### config.mk
export PLATFORM = asap7
export DESIGN_NAME = irq_ctrl_8_v
export DESIGN_NICKNAME = d
export VERILOG_FILES = /design/src/rtl/irq_ctrl_8_v_pkg.sv /design/src/rtl/priority_enc_8_3_v.sv /design/src/rtl/irq_ctrl_8_v.sv
export SDC_FILE = /design/constraint.sdc
export NUM_CORES = 1
export LEC_CHECK = 0
export BUFFER_PORTS_ARGS = -buffer_cell BUFx2_ASAP7_75t_R
export CORE_MARGIN = 3
export CORE_UTILIZATION = 30
export CORNER = TC
export DETAILED_ROUTE_END_ITERATION = 8
export PLACE_DENSITY = 0.62
export SYNTH_ARGS = -nofsm -noshare
export SYNTH_HDL_FRONTEND = slang
export SYNTH_SLANG_ARGS = --single-unit
### constraint.sdc
# times in ps, capacitances in fF
create_clock -name i_clk -period 640 [get_ports i_clk]
set_input_delay 96 -clock i_clk [delete_from_list [all_inputs] [get_ports i_clk]]
set_output_delay 96 -clock i_clk [all_outputs]
set_load 2 [all_outputs]
### src/rtl/irq_ctrl_8_v_pkg.sv
// Shared definitions for the interrupt controller and its priority-encoder path.
package irq_ctrl_8_v_pkg;

    localparam int NUM_LINES = 8;
    localparam int CODE_W    = 3;

    typedef enum logic {
        ST_IDLE   = 1'b0,
        ST_ASSERT = 1'b1
    } irq_state_e;

    function automatic logic [NUM_LINES-1:0] code_to_onehot(input logic [CODE_W-1:0] code);
        logic [NUM_LINES-1:0] vec;
        vec = '0;
        vec[code] = 1'b1;
        return vec;
    endfunction

endpackage

### src/rtl/priority_enc_8_3_v.sv
// 8-to-3 priority encoder; the highest set index wins, any flags a nonzero input.
module priority_enc_8_3_v
    import irq_ctrl_8_v_pkg::*;
(
    input  logic [NUM_LINES-1:0] enc_in,
    output logic [CODE_W-1:0]    code,
    output logic                 any
);

    // Ascending scan: a later (higher) hit overwrites a lower one.
    always_comb begin
        code = '0;
        any  = 1'b0;
        for (int k = 0; k < NUM_LINES; k++) begin
            if (enc_in[k]) begin
                code = CODE_W'(k);
                any  = 1'b1;
            end
        end
    end

endmodule

### src/rtl/irq_ctrl_8_v.sv
// Eight-line interrupt controller: edge/level capture, pending/overrun tracking,
// masked priority dispatch and a valid/ack handshake toward the consumer.
module irq_ctrl_8_v
    import irq_ctrl_8_v_pkg::*;
#(
    parameter bit EDGE_MODE = 1'b1
) (
    input  logic                 i_clk,
    input  logic                 i_rst,
    input  logic [NUM_LINES-1:0] i_req,
    input  logic [NUM_LINES-1:0] i_mask,
    input  logic                 i_irq_ack,
    input  logic                 i_ovr_clr,
    output logic                 o_irq_valid,
    output logic [CODE_W-1:0]    o_irq_code,
    output logic [NUM_LINES-1:0] o_pending,
    output logic [NUM_LINES-1:0] o_overrun
);

    irq_state_e           state, state_d;
    logic [CODE_W-1:0]    code_q, code_d;
    logic [NUM_LINES-1:0] req_d, pending, overrun;
    logic [NUM_LINES-1:0] set_vec, clr_vec, ovr_set, eligible;
    logic [CODE_W-1:0]    enc_code;
    logic                 enc_any;

    assign set_vec  = EDGE_MODE ? (i_req & ~req_d) : i_req;
    assign clr_vec  = (state == ST_ASSERT && i_irq_ack) ? code_to_onehot(code_q) : '0;
    // Level mode re-asserts every cycle, so overrun would be meaningless there.
    assign ovr_set  = EDGE_MODE ? (set_vec & pending & ~clr_vec) : '0;
    assign eligible = pending & i_mask;

    priority_enc_8_3_v u_enc (
        .enc_in (eligible),
        .code   (enc_code),
        .any    (enc_any)
    );

    always_comb begin
        state_d = state;
        code_d  = code_q;
        case (state)
            ST_IDLE: begin
                if (enc_any) begin
                    state_d = ST_ASSERT;
                    code_d  = enc_code;
                end
            end
            ST_ASSERT: begin
                if (i_irq_ack) state_d = ST_IDLE;
            end
            default: state_d = ST_IDLE;
        endcase
    end

    always_ff @(posedge i_clk) begin
        if (i_rst) begin
            state   <= ST_IDLE;
            code_q  <= '0;
            req_d   <= '0;
            pending <= '0;
            overrun <= '0;
        end else begin
            state   <= state_d;
            code_q  <= code_d;
            req_d   <= i_req;
            pending <= (pending & ~clr_vec) | set_vec;
            overrun <= i_ovr_clr ? '0 : (overrun | ovr_set);
        end
    end

    assign o_irq_valid = (state == ST_ASSERT);
    assign o_irq_code  = code_q;
    assign o_pending   = pending;
    assign o_overrun   = overrun;

endmodule

* Yosys cells after proc, flatten, opt, wreduce, memory -nomap -nowiden *
Index checks and enable logic that the tools add are counted.

storage, ports and cells
  input bits = 20
  bits in registers = 28
  word-level logic and storage cells = 42
  output and inout port bits = 20

cells by class
  muxes and demuxes = 21
  reductions and logical operators = 4
  $lt $le $gt $ge = 2
  bitwise logic cells = 10

operators by type and width
  kind                                                        count
  bitwise AND 8 bit                                           5
  NOT 8 bit                                                   2
  bitwise OR 8 bit                                            2
  two-way mux 1 bit                                           12
  two-way mux 3 bit                                           4
  two-way mux 8 bit                                           1
  less-than comparator 3 x 4 -> 1 bit, second input constant  1
  two-way mux 2 bit                                           2
  demux 1 bit (select 3 bit)                                  1
  >= comparator 3 x 1 -> 1 bit, second input constant         1
  logical AND 1 bit                                           2
  case mux 1 bit (2 select lines)                             1
  AND reduction 2 bit                                         1
  OR reduction 2 bit                                          1
  NOT 1 bit                                                   1

* Longest topological paths before layout *
Gate-level depths: netlist (run 1).

  depth in word-level cells = 11
  mapped depth = 5

* Modules after synthesis *
A second synthesis (run 1) with hierarchy kept.

unflattened totals
  cells, all modules = 136
  area total of the unflattened synthesis = 17.831 sq um

modules (own cells, without submodules)
  module              area an instance (sq um)  cells each  instances
  irq_ctrl_8_v        16.927                    126         1
  priority_enc_8_3_v  0.904                     10          1

* Worst setup path before layout (run 1) *
No wires, ideal clock.

  path type = input -> register
  start point = in i_mask[2]
  end point = reg code_q[0], in the netlist o_irq_code[0]
  stages = 4
  arrival time = 215.8 ps
  path slack = 404.1 ps
  library setup time = 20.1 ps
  data required time = 619.9 ps
  cell sequence = AO22x2 > OR4x1 > NAND2x1 > OA211x2

between the ends
  longest elaborated chain between the ends = 8
  elaborated cells on any way between the ends = 14

ends and longest elaborated chain
  what                                  line                      text
  start: declaration                    irq_ctrl_8_v.sv:11        input logic [NUM_LINES-1:0] i_mask,
  bitwise AND 8 bit *                   irq_ctrl_8_v.sv:31        assign eligible = pending & i_mask;
  two-way mux 1 bit (6 in series)       priority_enc_8_3_v.sv:15  if (enc_in[k]) begin
  AND reduction 2 bit (no source line)  -
  end signal: assignment                irq_ctrl_8_v.sv:65        code_q <= code_d;
  end: declaration                      irq_ctrl_8_v.sv:21        logic [CODE_W-1:0] code_q, code_d;

Every way passes the cells marked *; elsewhere a longest branch is shown, timed or not.
A chain may end at the register's enable or synchronous reset.

* Final worst setup path (run 1) *
  start point = reg state, in the netlist o_irq_valid
  end point = out o_irq_valid

RTL lines
  what                      line                text
  start: declaration        irq_ctrl_8_v.sv:20  irq_state_e state, state_d;
  start signal: assignment  irq_ctrl_8_v.sv:64  state <= state_d;
  end: declaration          irq_ctrl_8_v.sv:14  output logic o_irq_valid,

No word-level cell between the ends.

==> summary by stage, run 1 <==
Worst setup path
In this run the worst path has a maximum fanout of 5. The critical path startpoint category is a flip-flop. The setup path with the least slack is of type reg2out.

The worst setup path is captured at an output pin. Data on the critical path arrives at its endpoint at 180 ps. At the worst endpoint, the required time is 544 ps.

Power
The internal power of the cells totals 74.8 uW. The power per standard cell area is 4850 nW/um2. The net load switching power is 30.9 uW. The share of total power dissipated in the clock network is 22.0%. The combinational share of power is 22.9%. The share of total power in sequential cells is 55.1%.

The worst vdd rail ir drop is 956 uV. The leakage power is 0.0175 uW. The switching share of power is 29.2%.

Die
The floorplan step defined a die boundary enclosing 184 um2. The height of the die is 13.6 um. 40 I/O pins were placed. The die boundary width is 13.6 um. The starting utilization of the core area is 31.5%. The number of rows created at floorplan is 27. The core area is 54.7 um2.

Logic synthesis
Synthesis instantiated 20 different standard cells from the library. Of the synthesized area, sequential elements account for 47.4%. The synthesized netlist occupies a cell area of 17.2 um2. The synthesized net count is 151. The post-synthesis average cell area is 0.132 um2. Counting flops and latches in the post-synthesis netlist gives 28. The gate count after technology mapping is 131. For this run, the number of Yosys warnings is 1.

GRT
For this run the aggregate overflow at the end of global routing stands at 0. The maximum number of pins on one net before global-route repair is 16. The first-pass GRT wire length is 628 um.

The all-layer global routing usage is 2.76%. The number of global-route vias before repair came to 1231.

STA
The maximum frequency from static timing analysis is 3.62 GHz. Setup repair after global routing left no endpoint under its margin. The total setup violations reported at the end of the flow is 0. For the pin with the worst max-slew slack, the measured transition is 78.8 ps.

The post-route clock period utilization is 43.2%. The count of final max-slew check failures was 0. Measured against its own limit, the worst slew margin works out to 75.4%. Clock skew on the completed layout was measured at 7.76 ps. The accumulated negative setup slack is 0 ps. The time the final worst path needs with I/O delays and setup is 276 ps. The final hold violation count is 0.

Clock network
The CTS root buffer is BUFx2_ASAP7_75t_R. TritonCTS built the clock tree. The latest clock arrival within the worst-skew pair is 54 ps. The maximum level of the CTS H-tree is 1. The clock-pin slew reported for the worst setup and hold paths after clock tree synthesis is 51 ps. The count of cells resized by post-cts repair is 0. The post-CTS setup repair buffer count is 0.

Buffers inserted to repair hold after CTS numbered 0. The longest clock path from root to sink contains 2 buffers. The clock net sink count is 28. The number of CTS-inserted buffers is 3.

Layout
Leaving out fill and tap cells, the most frequent cell in the layout is BUFx2_ASAP7_75t_R. Of the cells placed in the final design, the portion with a size suffix greater than 1 is 47.4%. The post-layout net count is 192. The filler cell count is 294.

The utilization after layout is 39.8%. Compared with the post-synthesis result, the final layout area differs by 26.3%. The number of antenna diodes in the final layout is 0. In the layout the commonest cells are 42 x BUFx2_ASAP7_75t_R, 28 x DFFHQNx1_ASAP7_75t_R, 13 x AO21x1_ASAP7_75t_R.

Detailed routing
The count of nets left with antenna violations once routing finished came out at 0. The first-pass detailed-route iteration total is 3. In the routed design, unresolved DRC markers number 0. The iteration-0 DRC count of the detailed router is 30. In the routed layout, each cell is associated on average with a via count of 5.29. The routed length per instance is 1.84 um. The total length of routed wires is 413 um. The overall via count from detail_route is 1190.

Placement
The number of buffer cells added on primary ports is 39. After legalization and detailed placement, the total HPWL measured 348 um. Routability-driven placement finished with a final weighted congestion of 0.484.

Hold path
The type of the worst min-delay path is in2reg.

Run status
The run finished with clean final reports.

Flow run
Across the run, the number of max-cap violations was 0.
## layer usage
metal	wire (um)	track usage [%]
M3	150	4.25
M5	35	1.44
M7	0	0
M2	162	5.60
M4	64	2.50
M6	0	0
## cell families after synthesis
logic type | count (synthesis) | synth area share (%)
compound gates | 41 | 25.5
simple gates | 37 | 18.9
flops | 28 | 47.4
buf+inv | 25 | 8.29
## synth_stat cells
cell,number,area [um2]
AO22x2_ASAP7_75t_R,2,0.292
BUFx2_ASAP7_75t_R,3,0.219
OR4x1_ASAP7_75t_R,1,0.102
AOI21x1_ASAP7_75t_R,8,0.933
DFFHQNx1_ASAP7_75t_R,28,8.16
INVx3_ASAP7_75t_R,4,0.292
AO22x1_ASAP7_75t_R,2,0.262
INVx2_ASAP7_75t_R,6,0.350
OA211x2_ASAP7_75t_R,4,0.467
INVx4_ASAP7_75t_R,1,0.0875
AND3x1_ASAP7_75t_R,2,0.175
OA21x2_ASAP7_75t_R,9,0.919
AO32x1_ASAP7_75t_R,2,0.233
AO21x1_ASAP7_75t_R,13,1.14
INVx1_ASAP7_75t_R,11,0.481
AND2x2_ASAP7_75t_R,11,0.962
NAND2x1_ASAP7_75t_R,12,1.05
AOI22x1_ASAP7_75t_R,1,0.146
NOR2x1_ASAP7_75t_R,10,0.875
OR2x2_ASAP7_75t_R,1,0.0875
## registers in the layout, summed over array words and instances, names as in the netlist
signal / flops
req_d: 8
o_overrun: 8
o_irq_valid: 1
o_irq_code: 3
o_pending: 8
## stage by stage
| stage | instance area, um2 | total power, uW | hold slack [ps] | cells | setup WS, ps |
|---|---|---|---|---|---|
| after floorplan | 17.2 | 77.5 | 61.3 | 131 | 404 |
| after global placement | 21.4 | 85.1 | 62.8 | 221 | 367 |
| after detailed placement | 21.4 | 85.0 | 62.9 | 221 | 365 |
| after CTS | 21.8 | 107 | 54.9 | 225 | 363 |
| after global routing | 21.8 | 109 | 52.3 | 225 | 356 |
| final | 21.8 | 106 | 54.0 | 225 | 364 |
## power by group through the flow
stage | clock network (uW) | registers (uW) | logic [uW]
2_1_floorplan | 0 | 60.2 | 17.4
3_3_place_gp | 0 | 60.5 | 24.6
3_5_place_dp | 0 | 60.5 | 24.5
4_1_cts | 23.7 | 58.2 | 24.7
5_1_grt | 25.1 | 58.5 | 25.9
6_report | 23.3 | 58.2 | 24.2
## worst max-delay path, cell delays in order (launching register included)
cell	delay [ps]
DFFHQNx1_ASAP7_75t_R	78
INVx2_ASAP7_75t_R	23
BUFx2_ASAP7_75t_R	26
## cell type report
cell class / instances / area, um2 / area share [%]
clock buffer: 4 / 0.335 / 1.54
inverter: 22 / 1.21 / 5.56
multi-input combinational: 78 / 7.64 / 35.1
sequential: 28 / 8.16 / 37.5
tap: 54 / 1.57 / 7.23
timing repair buffer: 39 / 2.84 / 13.1
## worst paths after layout
path / start / end / slack [ps] / cells past startpoint
max: o_irq_valid / o_irq_valid / 364 / 2
min: i_req[3] / req_d[3] / 54 / 2
max reg2reg: o_pending[2] / o_irq_code[1] / 409 / 5
min reg2reg: req_d[0] / o_pending[0] / 63 / 2
(Power assumes the default switching activity.)
==> run 2, diff against run 1 <==
--- a/config.mk
+++ b/config.mk
@@ -10,7 +10,7 @@
 export CORE_UTILIZATION = 30
 export CORNER = TC
 export DETAILED_ROUTE_END_ITERATION = 8
-export PLACE_DENSITY = 0.62
+export PLACE_DENSITY = 0.64
 export SYNTH_ARGS = -nofsm -noshare
 export SYNTH_HDL_FRONTEND = slang
 export SYNTH_SLANG_ARGS = --single-unit
==> constraint.sdc (replaced) <==
# times in ps, capacitances in fF
create_clock -name i_clk -period 230 [get_ports i_clk]
set_input_delay 34.5 -clock i_clk [delete_from_list [all_inputs] [get_ports i_clk]]
set_output_delay 34.5 -clock i_clk [all_outputs]
set_load 2 [all_outputs]
==> run 2 against run 1 <==
- critical path type is now reg2reg
- register-to-register slack got worse by 400 ps
- via count increased by 4.5%
- clock power increased to 2.7 times the previous value
- count of clock-buffer cells in the layout unchanged
- critical path depth increased by 3
- die area unchanged
- power increased to 2.8 times the previous value
- final cell count increased by 4.4%
- combinational power increased to 3.0 times the previous value
==> summary by stage, run 2 (synthesized netlist as in run 1, its figures left out) <==
Detailed routing
The routed via count divided by cell count is 5.29 (about the same). The iteration-0 DRC count of the detailed router is 22 (was 30). The wire length on M2 came to 171 um (was 162 um).

The first-pass detailed-route iteration total is 2 (was 3). The M4 layer wire length in the routed design was 84 um (was 64 um). The routed length per instance is 1.77 um (was 1.84 um).

The detailed-route DRC error count is 0 (unchanged). The M3 routed wirelength is 140 um (was 150 um). The total length of routed wires is 416 um (was 413 um). The overall via count from detail_route is 1244 (was 1190). The number of nets with antenna violations after detailed routing is 0 (unchanged).

Worst setup path
The maximum fanout along the worst path is 4 (was 5). The type of destination of the critical path is a flip-flop (was output pin). The data arrival at the endpoint of the critical path came to 263 ps (was 180 ps). The critical path startpoint category is a flip-flop (unchanged). The endpoint required time on the critical path came to 270 ps (was 544 ps). The critical-path cell with the highest stage delay is DFFHQNx1_ASAP7_75t_R (unchanged). Cell Chain, Critical Path: INVx4 -> AO22x2 -> OR4x1 -> NAND2x1 -> OA211x2 (was INVx2 -> BUFx2). The launching instance or port of the critical path is o_pending[2] (was o_irq_valid). The family with the most delay on the worst path is flip-flops (unchanged).

The launch instance of the worst register-to-register path was o_pending[2] (unchanged). The total stage count of the critical path is 5 (was 2). The endpoint of the lowest-slack register-to-register path is o_irq_code[0] (was o_irq_code[1]). The longest individual stage delay on the worst path is 72 ps (was 78 ps). The kind of critical path is reg2reg (was reg2out). The timing endpoint of the critical path is o_irq_code[0] (was o_irq_valid). The minimum setup slack among reg-to-reg paths was 6 ps (was 409 ps). The worst path buffer plus inverter count is 1 (was 2).

The number of cell instances on the worst register-to-register path was 5 (unchanged).

Clock network
The maximum root-to-sink buffer count came to 2 (unchanged). The latest clock arrival within the worst-skew pair is 52 ps (was 54 ps). The clock-pin slew reported for the worst setup and hold paths after clock tree synthesis is 47 ps (was 51 ps).

The clock net sink count is 28 (unchanged). The CTS root buffer is BUFx2_ASAP7_75t_R (unchanged). The maximum level of the CTS H-tree is 1 (unchanged). The post-CTS setup repair buffer count is 0 (unchanged). The clock tree from TritonCTS was done (unchanged).

The number of CTS-inserted buffers is 3 (unchanged).

STA
The maximum clock skew at final layout came to 5.75 ps (was 7.76 ps). The worst relative slew slack is 74.2% (was 75.4%). RSZ-0062 raised after global routing: false (unchanged). The post-route clock period utilization is 97.3%. The accumulated negative setup slack is 0 ps (unchanged). The final hold violation count was 0 (unchanged). The slew of the pin with the lowest slew margin is 82.7 ps (was 78.8 ps).

The count of final max-slew check failures is 0 (unchanged). The total setup violations reported at the end of the flow is 0 (unchanged). Subtracting the final worst setup slack from the clock period gives 224 ps. For this run, the top clock speed supported by timing is 4.47 GHz.

Flow run
The max capacitance violation total came to 0 (unchanged).

Layout
The area growth from synthesis to final layout was 30.8% (was 26.3%). The utilization after layout was 41.2% (was 39.8%). The proportion of layout cells with a drive suffix above 1 is 50.8% (was 47.4%).

The post-layout net count is 202 (was 192). The number of antenna repair diodes is 0 (unchanged). The leading cell type in the layout, fill and taps excluded is BUFx2_ASAP7_75t_R (unchanged). Most frequent cells in the layout: 50 x BUFx2_ASAP7_75t_R, 28 x DFFHQNx1_ASAP7_75t_R, 13 x AO21x1_ASAP7_75t_R (was 42 x BUFx2_ASAP7_75t_R, 28 x DFFHQNx1_ASAP7_75t_R, 13 x AO21x1_ASAP7_75t_R).

Power
The switching share of power is 28.8% (was 29.2%). The combinational share of power came to 24.3% (was 22.9%). The part of the power in the clock network is 21.3% (was 22.0%). The share of total power in sequential cells is 54.4% (was 55.1%). The power per standard cell area is 13200 nW/um2 (was 4850 nW/um2). The worst vdd rail ir drop was 2760 uV (was 956 uV). The net load switching power came to 85.4 uW (was 30.9 uW).

The internal portion of total power came to 211 uW (was 74.8 uW). The leakage power is 0.0183 uW (was 0.0175 uW).

Placement
The number of buffer cells added on primary ports is 39 (unchanged). The global placer's final weighted congestion was 0.497 (was 0.484). The total half-perimeter wirelength after legalization and detailed placement is 345 um (was 348 um).

Die
The number of top-level pins is 40 (unchanged). The starting utilization of the core area came to 31.5% (unchanged). The die area came to 184 um2 (unchanged).

The height of the die came to 13.6 um (unchanged). The die boundary width is 13.6 um (unchanged). The number of rows created at floorplan is 27 (unchanged). The core area was 54.7 um2 (unchanged).

GRT
The all-layer global routing usage is 2.79% (was 2.76%). The maximum number of pins on one net before global-route repair is 16 (unchanged). The first-pass GRT wire length came to 637 um (was 628 um).

The number of global-route vias before repair is 1240 (was 1231). The total congestion overflow after global routing is 0 (unchanged).

Hold path
The type of the worst min-delay path was in2reg (unchanged).

Run status
Status: complete, no violations (unchanged).
[run 2: cell count changes in the layout (fill, tap and decap cells not counted)]
| cell | previous run | this run |
|---|---|---|
| BUFx3_ASAP7_75t_R | 0 | 2 |
| AO22x1_ASAP7_75t_R | 2 | 1 |
| BUFx2_ASAP7_75t_R | 42 | 50 |
| AO22x2_ASAP7_75t_R | 2 | 3 |
[run 2: timing repair]
action | 4_1_cts | 5_1_grt
endpoints found under the hold margin | 11 | 0
gates resized for setup | 0 | 1
setup endpoints to repair | 0 | 2
hold buffers | 8 | 0
[run 2: area by class of cell]
class                           count  area (um2)
Timing Repair Buffer               49        3.60
Clock buffer                        4       0.335
Multi-Input combinational cell     78        7.65
Fill cell                         306        32.2
Inverter                           22        1.21
Sequential cell                    28        8.16
Tap cell                           54        1.57
[run 2: worst min-delay path by stage]
stage,start,end,slack [ps],cells past startpoint
global route,i_req[0],req_d[0],9,3
global placement,i_req[2],req_d[2],61,2
floorplan,i_req[0],req_d[0],42,1
CTS,i_req[0],req_d[0],12,3
detailed placement,i_req[3],req_d[3],61,2
finish,i_req[0],req_d[0],12,3
[run 2: power groups by stage]
stage / registers, uW / logic (uW) / clock network (uW)
2_1_floorplan: 167 / 48.3 / 0
3_3_place_gp: 168 / 70.4 / 0
3_5_place_dp: 168 / 70.1 / 0
4_1_cts: 161 / 72.8 / 64.3
5_1_grt: 162 / 76.8 / 68.2
6_report: 161 / 72.0 / 63.2
[run 2: worst min-delay path, cell delays in order]
cell                delay [ps]
BUFx2_ASAP7_75t_R           15
BUFx2_ASAP7_75t_R           18
AND2x2_ASAP7_75t_R          19
[run 2: stage by stage]
stage	area, um2	total power, uW	hold WS (ps)	setup WS (ps)	std cells
2_1_floorplan	17.2	216	41.5	14.3	131
3_3_place_gp	21.6	238	60.6	13.9	223
3_5_place_dp	21.6	238	60.6	12.2	223
4_1_cts	22.5	299	11.9	7.32	235
5_1_grt	22.5	307	9.40	0.0978	235
6_report	22.5	296	12.4	6.28	235
[run 2: per-layer routing]
| layer | share of wire [%] | GRT usage, % | up-vias |
|---|---|---|---|
| M1 | - | - | 525 |
| M2 | 41 | 5.94 | 629 |
| M3 | 34 | 4.10 | 74 |
| M4 | 20 | 2.98 | 16 |
| M5 | 4.6 | 0.951 | 0 |
| M6 | 0 | 0 | 0 |
| M7 | 0 | 0 | - |
==> run 3, diff against run 2 <==
==> constraint.sdc (replaced) <==
# times in ps, capacitances in fF
create_clock -name i_clk -period 230 [get_ports i_clk]
set_input_delay 0 -clock i_clk [delete_from_list [all_inputs] [get_ports i_clk]]
set_output_delay 0 -clock i_clk [all_outputs]
set_load 2 [all_outputs]
==> run 3 against run 2 <==
- global-route usage is 0.11 points higher
- critical path depth did not move
- via count is 9.1% higher
- count of clock-buffer cells in the layout down 1
- utilization is 3.4 points higher
- sequential cell count did not move
- wire length increased by 4.6%
- clock skew fell by 0.54 ps
- register-to-register slack about the same
- power is 0.49% lower
- non-clock buffer count grew 27
- maximum frequency barely moved
- critical path type unchanged
- largest cell class unchanged
==> summary by stage, run 3 (synthesized netlist as in run 1, its figures left out) <==
Placement
The global placer's final weighted congestion was 0.492 (was 0.497). The post-place instance area was 21.7 um2 (was 21.6 um2). The number of buffer cells added on primary ports is 39 (unchanged). The total half-perimeter wirelength after legalization and detailed placement came to 355 um (was 345 um).

Power
The power per standard cell area is 12100 nW/um2 (was 13200 nW/um2). The worst vdd rail ir drop is 2560 uV (was 2760 uV). The leakage power came to 0.0202 uW (was 0.0183 uW).

The overall power is 295 uW (was 296 uW).

Detailed routing
The first-pass detailed-route iteration total came to 2 (unchanged). The total length of routed wires came to 435 um (was 416 um). The routed via count divided by cell count is 5.20 (was 5.29).

The number of nets with antenna violations after detailed routing is 0 (unchanged). The iteration-0 DRC count of the detailed router was 23 (was 22). The routed length per instance is 1.67 um (was 1.77 um).

The detailed-route DRC error count is 0 (unchanged). The overall via count from detail_route was 1357 (was 1244).

Layout
The area growth from synthesis to final layout is 41.6% (was 30.8%). The cell area after layout is 24.4 um2 (was 22.5 um2). The filler cell count is 326 (was 306). The post-layout net count was 229 (was 202).

The leading cell type in the layout, fill and taps excluded was BUFx2_ASAP7_75t_R (unchanged). Most frequent cells in the layout: 76 x BUFx2_ASAP7_75t_R, 28 x DFFHQNx1_ASAP7_75t_R, 13 x AO21x1_ASAP7_75t_R (was 50 x BUFx2_ASAP7_75t_R, 28 x DFFHQNx1_ASAP7_75t_R, 13 x AO21x1_ASAP7_75t_R). The proportion of layout cells with a drive suffix above 1 came to 57.0% (was 50.8%). The number of antenna repair diodes was 0 (unchanged).

GRT
The all-layer global routing usage is 2.90% (was 2.79%). The first-pass GRT wire length was 664 um (was 637 um). The number of global-route vias before repair is 1385 (was 1240). The maximum number of pins on one net before global-route repair came to 15 (was 16). The total congestion overflow after global routing is 0 (unchanged).

STA
The post-route clock period utilization came to 97.3% (about the same). The worst hold margin is 1.52 ps (was 12.4 ps). The count of final max-slew check failures is 0 (unchanged).

The final hold violation count is 0 (unchanged). The maximum frequency from static timing analysis is 4.47 GHz (about the same). The maximum clock skew at final layout is 5.21 ps (was 5.75 ps).

The accumulated negative setup slack came to 0 ps (unchanged). The worst relative slew slack is 84.2% (was 74.2%). RSZ-0062 raised after global routing: false (unchanged).

The time the final worst path needs with I/O delays and setup is 224 ps (about the same). The slew of the pin with the lowest slew margin is 50.5 ps (was 82.7 ps). The total setup violations reported at the end of the flow came to 0 (unchanged).

Hold path
The type of the worst min-delay path is in2reg (unchanged). The number of cells traversed by the worst hold path came to 5 (was 3). The worst hold path endpoint is o_pending[1] (was req_d[0]). The launch point of the worst hold path was i_req[1] (was i_req[0]).

Clock network
The number of CTS-inserted buffers is 3 (unchanged). The maximum root-to-sink buffer count is 2 (unchanged). The post-CTS setup repair buffer count is 0 (unchanged). The clock net sink count is 28 (unchanged). The latest clock arrival within the worst-skew pair came to 51 ps (was 52 ps). The CTS root buffer was BUFx2_ASAP7_75t_R (unchanged). The clock-pin slew reported for the worst setup and hold paths after clock tree synthesis is 45 ps (was 47 ps). The maximum level of the CTS H-tree is 1 (unchanged). The clock tree from TritonCTS is done (unchanged).

Worst setup path
The critical path startpoint category is a flip-flop (unchanged). The endpoint required time on the critical path is 269 ps (was 270 ps). The type of destination of the critical path is a flip-flop (unchanged). The minimum setup slack among reg-to-reg paths is 6 ps (about the same). The number of cell instances on the worst register-to-register path was 5 (unchanged).

The kind of critical path is reg2reg (unchanged). The maximum fanout along the worst path was 4 (unchanged). The endpoint of the lowest-slack register-to-register path is o_irq_code[1] (was o_irq_code[0]). The data arrival at the endpoint of the critical path was 263 ps (about the same). The launch instance of the worst register-to-register path is o_pending[2] (unchanged).

Die
The die boundary width was 13.6 um (unchanged). The height of the die is 13.6 um (unchanged). The starting utilization of the core area was 31.5% (unchanged). The core area is 54.7 um2 (unchanged). The number of top-level pins is 40 (unchanged).

The die area is 184 um2 (unchanged). The number of rows created at floorplan was 27 (unchanged).

Run status
Status: complete, no violations (unchanged).

Flow run
The max capacitance violation total came to 0 (unchanged).
[run 3: changes by cell type in the layout (fill, tap and decap cells not counted)]
cell	previous run	this run
BUFx3_ASAP7_75t_R	2	3
BUFx2_ASAP7_75t_R	50	76
BUFx4f_ASAP7_75t_R	1	0
[run 3: metrics by stage]
step,utilization (%),instances,setup slack [ps]
after floorplan,-,131,14.3
after global placement,39.6,224,14.6
after detailed placement,39.6,224,9.61
after CTS,44.2,258,6.46
after global routing,44.6,261,1.44
final,44.6,261,6.13
[run 3: worst max path at each step]
stage / slack [ps] / start / endpoint / cells past startpoint
after floorplan: 14 / o_pending[2] / o_irq_code[0] / 5
after global placement: 15 / o_pending[4] / o_irq_code[0] / 5
after detailed placement: 10 / o_pending[4] / o_irq_code[0] / 5
after CTS: 6 / o_pending[2] / o_irq_code[1] / 5
after global routing: 1 / o_pending[2] / o_irq_code[1] / 5
final: 6 / o_pending[2] / o_irq_code[1] / 5
[run 3: layout make-up]
class / instances / area (um2) / area share [%]
Inverter: 22 / 1.21 / 4.96
Multi-Input combinational cell: 78 / 7.65 / 31.4
Timing Repair Buffer: 76 / 5.58 / 22.9
Clock buffer: 3 / 0.219 / 0.896
Tap cell: 54 / 1.57 / 6.45
Sequential cell: 28 / 8.16 / 33.5
[run 3: critical path: stages (launching register included)]
cell and delay (ps):
DFFHQNx1_ASAP7_75t_R 71, INVx4_ASAP7_75t_R 11, AO22x2_ASAP7_75t_R 28, OR4x1_ASAP7_75t_R 49, NAND2x1_ASAP7_75t_R 22, OA211x2_ASAP7_75t_R 30
[run 3: repair_timing]
item                       4_1_cts  5_1_grt
hold buffers                    31        3
setup endpoints to repair        0        1
resized for setup                0        1
hold endpoints to repair        25        3
[run 3: per-layer routing]
| metal | wire [um] | global-route usage (%) | part of all wire (%) |
|---|---|---|---|
| M2 | 175 | 5.87 | 40 |
| M7 | 0 | 0 | 0 |
| M3 | 157 | 4.68 | 36 |
| M6 | 0 | 0 | 0 |
| M5 | 17 | 0.884 | 3.9 |
| M4 | 84 | 2.98 | 19 |
[run 3: power breakdown]
group / leakage [uW] / switching (uW) / internal, uW / total (uW)
combinational: 0.0137 / 37.5 / 42.3 / 79.8
sequential: 0.00632 / 7.94 / 153 / 161
clock: 0.000205 / 40.2 / 13.7 / 53.9
total: 0.0202 / 85.7 / 209 / 295
